==> config.mk <==
export PLATFORM = ihp-sg13g2
export DESIGN_NAME = uart_report_scheduler
export DESIGN_NICKNAME = d
export VERILOG_FILES = /design/src/rtl/uart_report_pkg.sv /design/src/rtl/rr_arbiter.sv /design/src/rtl/uart_report_scheduler.sv
export SDC_FILE = /design/constraint.sdc
export NUM_CORES = 1
export LEC_CHECK = 0
export ABC_CLOCK_PERIOD_IN_PS = 2900
export BUFFER_PORTS_ARGS = -buffer_cell sg13g2_buf_2
export CORE_AREA = 22 22 168 142
export DETAILED_ROUTE_END_ITERATION = 10
export DIE_AREA = 0 0 190 164
export HOLD_SLACK_MARGIN = 0.06
export PLACE_DENSITY = 0.79
export SLEW_MARGIN = 20
export SYNTH_ARGS = -nofsm -noshare
export SYNTH_HDL_FRONTEND = slang
export SYNTH_SLANG_ARGS = --single-unit
export TNS_END_PERCENT = 50
==> constraint.sdc <==
create_clock -name Clk -period 2.9 [get_ports Clk]
set_clock_uncertainty 0.15 [all_clocks]
set_input_delay 0.145 -clock Clk [delete_from_list [all_inputs] [get_ports Clk]]
set_output_delay 0.145 -clock Clk [all_outputs]
set_load 0.03 [all_outputs]
==> src/rtl/uart_report_pkg.sv <==
// uart_report_pkg: shared types and constants for the UART report scheduler and its decimal formatter.
package uart_report_pkg;

    localparam int DEF_DATA_W = 16;

    typedef enum logic [2:0] {
        IDLE      = 3'd0,
        START     = 3'd1,
        WAIT_BUSY = 3'd2,
        WAIT_DONE = 3'd3,
        GAP       = 3'd4
    } state_t;

    localparam logic [7:0] ASCII_MINUS  = 8'h2D;
    localparam logic [7:0] ASCII_CR     = 8'h0D;
    localparam logic [7:0] ASCII_DIGIT0 = 8'd48;

endpackage

==> src/rtl/rr_arbiter.sv <==
// rr_arbiter: combinational round-robin pick of the first pending channel at or after rr_ptr.
module rr_arbiter #(
    parameter int N_CH = 4,
    localparam int IW = $clog2(N_CH)
) (
    input  logic [N_CH-1:0] pend,
    input  logic [IW-1:0]   rr_ptr,
    output logic            grant_valid,
    output logic [IW-1:0]   grant_idx
);

    logic [IW-1:0] idx;

    // Walk offsets downward so the closest pending channel to rr_ptr is the last one written.
    always_comb begin
        grant_valid = 1'b0;
        grant_idx   = '0;
        idx         = '0;
        for (int i = N_CH - 1; i >= 0; i--) begin
            idx = IW'((int'(rr_ptr) + i) % N_CH);
            if (pend[idx]) begin
                grant_valid = 1'b1;
                grant_idx   = idx;
            end
        end
    end

endmodule

==> src/rtl/uart_report_scheduler.sv <==
// uart_report_scheduler: latches per-channel results and feeds them one at a time,
// round-robin, to a shared decimal-ASCII UART formatter.
module uart_report_scheduler
    import uart_report_pkg::*;
#(
    parameter int N_CH         = 4,
    parameter int DATA_W       = DEF_DATA_W,
    parameter int BUSY_TIMEOUT = 16,
    parameter int CNT_W        = 8,
    localparam int IW = $clog2(N_CH)
) (
    input  logic                     Clk,
    input  logic                     Rst,
    input  logic [N_CH-1:0]          i_req,
    input  logic [N_CH*DATA_W-1:0]   i_data,
    output logic [N_CH-1:0]          o_ack,
    output logic [DATA_W-1:0]        o_fmt_data,
    output logic                     o_fmt_start,
    input  logic                     i_fmt_idle,
    output logic [IW-1:0]            o_grant_id,
    output logic                     o_busy,
    output logic [CNT_W-1:0]         o_ovf_cnt,
    output logic                     o_err
);

    localparam int TW = $clog2(BUSY_TIMEOUT + 1);

    state_t              state, state_n;
    logic [N_CH-1:0]     pend;
    logic [DATA_W-1:0]   hold [N_CH];
    logic [IW-1:0]       rr_ptr;
    logic [TW-1:0]       to_cnt;
    logic                grant_valid;
    logic [IW-1:0]       grant_idx;
    logic                fire;
    logic                err_set;
    logic [N_CH-1:0]     grant_oh;
    logic [N_CH-1:0]     ovf_hit;
    logic [3:0]          ovf_pc;
    logic [CNT_W+3:0]    ovf_sum;
    logic [CNT_W-1:0]    ovf_next;

    rr_arbiter #(.N_CH(N_CH)) u_arb (
        .pend       (pend),
        .rr_ptr     (rr_ptr),
        .grant_valid(grant_valid),
        .grant_idx  (grant_idx)
    );

    // Leaving IDLE requires an idle formatter, since the formatter survives our reset.
    always_comb begin
        state_n = state;
        fire    = 1'b0;
        err_set = 1'b0;
        case (state)
            IDLE: begin
                if (grant_valid && i_fmt_idle) begin
                    fire    = 1'b1;
                    state_n = START;
                end
            end
            START:     state_n = WAIT_BUSY;
            WAIT_BUSY: begin
                if (!i_fmt_idle) begin
                    state_n = WAIT_DONE;
                end else if (to_cnt == TW'(BUSY_TIMEOUT - 1)) begin
                    err_set = 1'b1;
                    state_n = IDLE;
                end
            end
            WAIT_DONE: state_n = i_fmt_idle ? GAP : WAIT_DONE;
            GAP:       state_n = IDLE;
            default:   state_n = IDLE;
        endcase
    end

    // A request landing on the channel being granted refills it without counting an overwrite.
    always_comb begin
        grant_oh = fire ? (N_CH'(1) << grant_idx) : '0;
        ovf_hit  = i_req & pend & ~grant_oh;
        ovf_pc   = '0;
        for (int i = 0; i < N_CH; i++) ovf_pc = ovf_pc + 4'(ovf_hit[i]);
        ovf_sum  = {4'b0, o_ovf_cnt} + (CNT_W + 4)'(ovf_pc);
        ovf_next = (ovf_sum > {4'b0, {CNT_W{1'b1}}}) ? {CNT_W{1'b1}} : ovf_sum[CNT_W-1:0];
    end

    always_ff @(posedge Clk or posedge Rst) begin
        if (Rst) begin
            state       <= IDLE;
            pend        <= '0;
            rr_ptr      <= '0;
            to_cnt      <= '0;
            o_ack       <= '0;
            o_fmt_data  <= '0;
            o_fmt_start <= 1'b0;
            o_grant_id  <= '0;
            o_ovf_cnt   <= '0;
            o_err       <= 1'b0;
            for (int k = 0; k < N_CH; k++) hold[k] <= '0;
        end else begin
            state       <= state_n;
            pend        <= (pend & ~grant_oh) | i_req;
            to_cnt      <= (state == WAIT_BUSY) ? to_cnt + TW'(1) : '0;
            o_ack       <= grant_oh;
            o_fmt_start <= fire;
            o_ovf_cnt   <= ovf_next;
            o_err       <= o_err | err_set;
            if (fire) begin
                o_fmt_data <= hold[grant_idx];
                o_grant_id <= grant_idx;
                rr_ptr     <= (grant_idx == IW'(N_CH - 1)) ? '0 : grant_idx + IW'(1);
            end
            for (int k = 0; k < N_CH; k++)
                if (i_req[k]) hold[k] <= i_data[k*DATA_W +: DATA_W];
        end
    end

    assign o_busy = (state != IDLE);

endmodule

==> results.py, run 1 <==
metrics = {
    "floorplan": {
        "io_pins": 104,
        "coreArea_sq_um": 17100,
        "initial_core_util": 0.535,
        "rows": 31,
        "tap_cells": 0,
        "die_y_um": 164,
        "dieArea_sq_um": 31200,
        "die_x_um": 190,
    },
    "setup_path": {
        "arrival_ps": 1960,
        "cp.depth": 9,
        "rr_worst_depth": 9,
        "path_buf_inv": 3,
        "cp_common_cell": "buf_1",
        "worst-setup-path-type": "flop to flop",
        "crit_family": "compound AO/OA/AOI/OAI gates",
        "path_max_fanout": 8,
        "slowest_stage": "nor2_1",
        "crit_path_end_kind": "flop",
        "path_cells": "buf_1 > inv_1 > a221oi_1 > nand2_1 > buf_1 > nor2_1 > a22oi_1 > a21oi_1 > a21o_1",
        "slowest_delay_ps": 280,
        "cp.required_ps": 2930,
        "start_kind": "flop",
    },
    "placed_design": {
        "dp.final_hpwl_mm": 13.4,
        "dp_slack_ps": 995,
        "io_buffers": 103,
        "gp_congestion": 0.552,
    },
    "synthesis": {
        "yosysUniqueCellTypes": 31,
        "synth_seq_area_share": 0.589,
        "postSynthNetCount": 481,
        "synth-main-ff-cell": "dfrbpq_1",
        "yosysTopAreaCellShare": 0.589,
        "yosysTopAreaCell": "dfrbpq_1",
        "synth_common_cells": "110 x dfrbpq_1, 86 x mux2_1, 28 x nand2_1",
        "syn_inst": 410,
        "yosysMostFrequentCell": "dfrbpq_1",
        "syn_area_per_cell_sq_um": 22.3,
        "synth_top_cells_by_area": "dfrbpq_1 59%, mux2_1 17%, nand2_1 2.2%",
        "synth-seq-cells": 110,
        "yosysWarnings": 1,
        "synth_area_sq_um": 9150,
    },
    "sta": {
        "setup_slack_ps": 967,
        "period_share": 0.667,
        "min_period_ps": 1930,
        "final.setup.tns_ps": 0,
        "rsz0062_at_grt": "no",
        "fmax_mhz": 517,
        "setup_violations": 0,
        "slew_viol_final": 0,
        "drv_fanout": 1,
        "tightestPinTransition_ps": 416,
        "maxSlewHeadroom": 0.834,
        "finalHoldViolCount": 0,
    },
    "job": {
        "drv_cap": 0,
    },
    "route": {
        "vias": 3869,
        "viasPerCell": 6.28,
        "drt-total-wl_mm": 19.9,
        "dr.pass1.iters": 4,
        "drc": 0,
        "post_drt_wl_per_cell_um": 32.3,
        "ant_nets": 0,
        "drt_iter0_markers": 250,
    },
    "cells_and_area": {
        "diodes": 0,
        "multi_input_area_sq_um": 3360,
        "seq_area_sq_um": 5390,
        "fill_cells": 677,
        "area_growth_pct": 31.7,
        "drive_above_1_share": 0.208,
        "nNetsFinal": 687,
    },
    "min_path": {
        "whs_path_depth": 4,
        "hold_class": "input port to flop",
    },
    "clock_network": {
        "ctsHtreeMaxLevel": 4,
        "cts_tree": "done",
        "clk_latency_ps": 290,
        "cts_made_buffers": 17,
        "cts_max_path_buffers": 2,
        "clk_pin_slew_ps": 30,
        "clock_sinks": 110,
        "cts_root_buf": "buf_8",
        "cts_setup_buffers": 0,
    },
    "grt": {
        "grt_start_max_net_pins": 17,
        "grt_pass1_vias": 4171,
        "overflow": 0,
        "grt_pass1_wl_mm": 30.5,
        "grt_antenna_before_repair": 0,
        "grt_use_total": 0.0880,
    },
    "power_and_ir_drop": {
        "ir_drop_v": 0.00551,
        "p_per_area_nw_per_um2": 431,
        "power_leakage_nw": 437,
    },
    "run_status": {
        "violations": "fanout limit",
        "status": "complete, but fails checks",
    },
}
==> layout by cell type (no fill, tap or decap), drive strengths merged, types with 11 or more instances in the layout <==
cell | netlist | layout
nor2b | 11 | 11
a21oi | 12 | 12
a21o | 17 | 17
nand2 | 28 | 28
o21ai | 18 | 18
buf | 31 | 158
dlygate4sd3 | 0 | 77
nor2 | 20 | 20
mux2 | 86 | 86
dfrbpq | 110 | 110
inv | 12 | 14
==> tightest hold or removal path, delay by kind of cell <==
kind / cells / cell delay (ps)
AOI/OAI and AO/OA: 1 / 50
buffers and inverters: 3 / 340
==> sequential cells by signal (all words and copies together), names as in the netlist <==
| register | count |
|---|---|
| hold | 64 |
| o_fmt_data | 16 |
| o_ovf_cnt | 8 |
| to_cnt | 5 |
| o_ack | 4 |
| pend | 4 |
| state | 3 |
| o_grant_id | 2 |
| rr_ptr | 2 |
| o_err | 1 |
| o_fmt_start | 1 |
==> worst paths after layout <==
check	from	slack, ps	end
max	pend[3]$_DFF_PP0_	970	o_fmt_data[12]$_DFFE_PP0P_
min	i_req[0]	120	pend[0]$_DFF_PP0_
min reg2reg	state[2]$_DFFE_PP0P_	130	state[1]$_DFFE_PP0P_
min in group asynchronous	Rst	420	hold[52]$_DFFE_PP0P_
max in group asynchronous	Rst	1380	to_cnt[4]$_DFF_PP0_
max reg2reg	pend[3]$_DFF_PP0_	970	o_fmt_data[12]$_DFFE_PP0P_
==> cell type report <==
type	instances	share of cell area
clock inverters	2	0.000904
multi-input cells	257	0.279
inverters	12	0.00557
repair buffers	218	0.205
clock buffers	17	0.0622
flip-flops and latches	110	0.447
==> where the power goes <==
part | total, mW | internal (mW) | switching (mW)
registers | 2.59 | 2.44 | 0.151
logic | 1.36 | 0.638 | 0.717
clock network | 1.24 | 0.827 | 0.416
total | 5.19 | 3.90 | 1.28
==> metal layers <==
layer	wire [um]	global-route usage	vias up
Metal1	-	-	1938
Metal2	10600	0.227	1803
Metal3	8550	0.134	123
Metal4	727	0.00296	5
Metal5	58	0	-
==> metrics by stage <==
| step | hold WS, ps | std cells | utilization | power, mW | cell area, sq um |
|---|---|---|---|---|---|
| 2_1_floorplan | 90.5 | 410 | - | 3.54 | 9150 |
| 3_3_place_gp | 110 | 520 | 0.586 | 3.83 | 10000 |
| 3_5_place_dp | 120 | 520 | 0.586 | 3.87 | 10000 |
| 4_1_cts | 107 | 616 | 0.704 | 5.20 | 12000 |
| 5_1_grt | 120 | 616 | 0.704 | 5.40 | 12000 |
| 6_report | 121 | 616 | 0.704 | 5.19 | 12000 |
==> cell families (layout without fill, tap and decap cells) <==
| logic type | count (synthesis) | in the layout | share of synthesized area |
|---|---|---|---|
| compound gates | 63 | 63 | 0.0771 |
| xor+xnor | 8 | 8 | 0.0127 |
| buf+inv | 43 | 249 | 0.0436 |
| flops | 110 | 110 | 0.589 |
| mux | 90 | 90 | 0.187 |
| simple gates | 96 | 96 | 0.0901 |
==> timing repair <==
action                                 in CTS  in global routing
endpoints found under the hold margin      72                  0
resized for setup                           0                  0
hold buffers                               77                  0
Note: power is estimated with default switching activity, not from simulation.
==> run 2, diff against run 1 <==
--- a/config.mk
+++ b/config.mk
@@ -5,7 +5,7 @@
 export SDC_FILE = /design/constraint.sdc
 export NUM_CORES = 1
 export LEC_CHECK = 0
-export ABC_CLOCK_PERIOD_IN_PS = 2900
+export ABC_CLOCK_PERIOD_IN_PS = 1800
 export BUFFER_PORTS_ARGS = -buffer_cell sg13g2_buf_2
 export CORE_AREA = 22 22 168 142
 export DETAILED_ROUTE_END_ITERATION = 10
==> constraint.sdc (replaced) <==
create_clock -name Clk -period 1.8 [get_ports Clk]
set_clock_uncertainty 0.15 [all_clocks]
set_input_delay 0.09 -clock Clk [delete_from_list [all_inputs] [get_ports Clk]]
set_output_delay 0.09 -clock Clk [all_outputs]
set_load 0.03 [all_outputs]
==> results.py, run 2 (synthesis gave the netlist of run 1 again) <==
metrics = {
    "floorplan": {
        "rows": 31,
        "initial_core_util": 0.535,
        "tap_cells": 0,
        "dieArea_sq_um": 31200,
        "die_x_um": 190,
        "io_pins": 104,
        "coreArea_sq_um": 17100,
        "die_y_um": 164,
    },
    "setup_path": {
        "crit_path_end_kind": "flop",
        "worst-setup-path-type": "flop to flop",
        "path_max_fanout": 8,
        "slowest_delay_ps": 240,
        "cp.required_ps": 1830,
        "start_kind": "flop",
        "slowest_stage": "dfrbpq_2",
        "path_buf_inv": 1,
        "arrival_ps": 1760,
        "path_cells": "nor2b_1 > o21ai_1 > nand3_1 > nand3_1 > buf_4 > a21oi_2 > o21ai_1 > and3_2 > or4_1 > mux2_1",
        "crit_family": "simple AND/OR/NAND/NOR gates",
    },
    "clock_network": {
        "cts_made_buffers": 17,
        "clk_pin_slew_ps": 30,
        "ctsHtreeMaxLevel": 4,
        "cts_root_buf": "buf_8",
        "cts_tree": "done",
        "clk_latency_ps": 300,
        "cts_max_path_buffers": 2,
        "clock_sinks": 110,
    },
    "grt": {
        "gr-usage-metal4": 0.00606,
        "grt_pass1_wl_mm": 31.6,
        "grtUsagemetal3": 0.131,
        "grt_start_max_net_pins": 17,
        "grt_pass1_vias": 4276,
        "use_metal2": 0.244,
        "grt_use_total": 0.0914,
        "grt_antenna_before_repair": 0,
        "grt-busiest-layer": "Metal2",
        "overflow": 0,
    },
    "job": {
        "drv_cap": 0,
    },
    "cells_and_area": {
        "final_common_cell": "buf_2",
        "largest_reg_flops": 64,
        "top_register": "hold",
        "drive_above_1_share": 0.238,
        "utilization": 0.718,
        "design_area_sq_um": 12300,
        "fill_cells": 648,
        "diodes": 0,
        "reg_top3": "hold x64, o_fmt_data x16, o_ovf_cnt x8",
        "nNetsFinal": 709,
        "instances_no_fill": 638,
        "final_cell_mix": "110 x buf_2, 101 x dfrbpq_1, 86 x mux2_1, 79 x dlygate4sd3_1, 49 x buf_1",
        "area_growth_pct": 34.3,
    },
    "sta": {
        "period_share": 0.960,
        "rsz0062_at_grt": "yes",
        "setup_violations": 0,
        "slew_viol_final": 0,
        "maxSlewHeadroom": 0.811,
        "tightestPinTransition_ps": 474,
        "finalHoldViolCount": 0,
        "fmax_mhz": 579,
        "holdWs_ps": 75.6,
        "drv_fanout": 1,
        "min_period_ps": 1730,
    },
    "power_and_ir_drop": {
        "p_per_area_nw_per_um2": 693,
        "power_leakage_nw": 429,
        "ir_drop_v": 0.0135,
    },
    "placed_design": {
        "gp_congestion": 0.550,
        "place_area_sq_um": 10100,
        "dp.cells": 526,
        "dp.final_hpwl_mm": 13.8,
        "io_buffers": 103,
    },
    "route": {
        "ant_nets": 0,
        "vias": 4045,
        "drc": 0,
        "drt_iter0_markers": 237,
        "drt-total-wl_mm": 21.0,
        "dr.pass1.iters": 4,
        "post_drt_wl_per_cell_um": 32.8,
        "viasPerCell": 6.34,
    },
    "run_status": {
        "status": "complete, but fails checks",
        "violations": "fanout limit",
    },
    "min_path": {
        "hold_class": "input port to flop",
    },
}
-- run 2: changes by cell type in the layout (fill, tap and decap cells not counted), moves of 2 or more --
cell           before  now
buf_4               0    2
dfrbpq_1          110  101
buf_1              37   49
dfrbpq_2            0    9
a21o_2              1    3
buf_2             104  110
a21o_1             16   14
dlygate4sd3_1      77   79
-- run 2: final timing paths --
path,depth (start not counted),to,slack (ps),start
min in group asynchronous,4,hold[26]$_DFFE_PP0P_,430,Rst
min,3,pend[2]$_DFF_PP0_,80,i_req[2]
max,10,o_ovf_cnt[5]$_DFF_PP0_,70,pend[0]$_DFF_PP0_
min reg2reg,1,state[1]$_DFFE_PP0P_,120,state[2]$_DFFE_PP0P_
max reg2reg,10,o_ovf_cnt[5]$_DFF_PP0_,70,pend[0]$_DFF_PP0_
max in group asynchronous,6,o_err$_DFF_PP0_,590,Rst
-- run 2: layout make-up --
cell class,instances,area [sq um],share of cell area
clock buffer,17,749,0.0610
clock inverter,2,10.9,0.000886
inverter,12,68.9,0.00561
multi-input combinational,257,3370,0.275
sequential,110,5410,0.440
timing repair buffer,240,2670,0.218
-- run 2: through the flow --
| step | power (mW) | worst slack, ps | setup TNS (ps) |
|---|---|---|---|
| 2_1_floorplan | 5.70 | 91.4 | 0 |
| 3_3_place_gp | 6.19 | 88.2 | 0 |
| 3_5_place_dp | 6.27 | 10.0 | 0 |
| 4_1_cts | 8.43 | 0.117 | 0 |
| 5_1_grt | 8.81 | -47.2 | -182 |
| 6_report | 8.51 | 71.6 | 0 |
-- run 2: timing repair --
| item | CTS | global route |
|---|---|---|
| hold endpoints to repair | 74 | 0 |
| cloned | 0 | 0 |
| setup buffers | 2 | 12 |
| resized for setup | 0 | 18 |
| hold buffers | 79 | 0 |
| pin swaps | 1 | 10 |
| endpoints found under the setup margin | 4 | 19 |
-- run 2: power breakdown --
group	internal, mW	switching, mW
Sequential	3.94	0.264
Combinational	1.08	1.20
Clock	1.33	0.686
-- run 2: worst register-to-register path, delay by kind of cell, from the launching register on --
kind | cells | stage delay [ps]
AOI/OAI and AO/OA | 3 | 260
buffers and inverters | 1 | 140
DFF | 1 | 240
muxes | 1 | 130
and+or+nand+nor | 5 | 700
-- run 2: routing by layer --
layer / share of wire / wire length, um
Metal2: 0.54 / 11300
Metal3: 0.41 / 8510
Metal4: 0.055 / 1150
Metal5: 0.00072 / 15
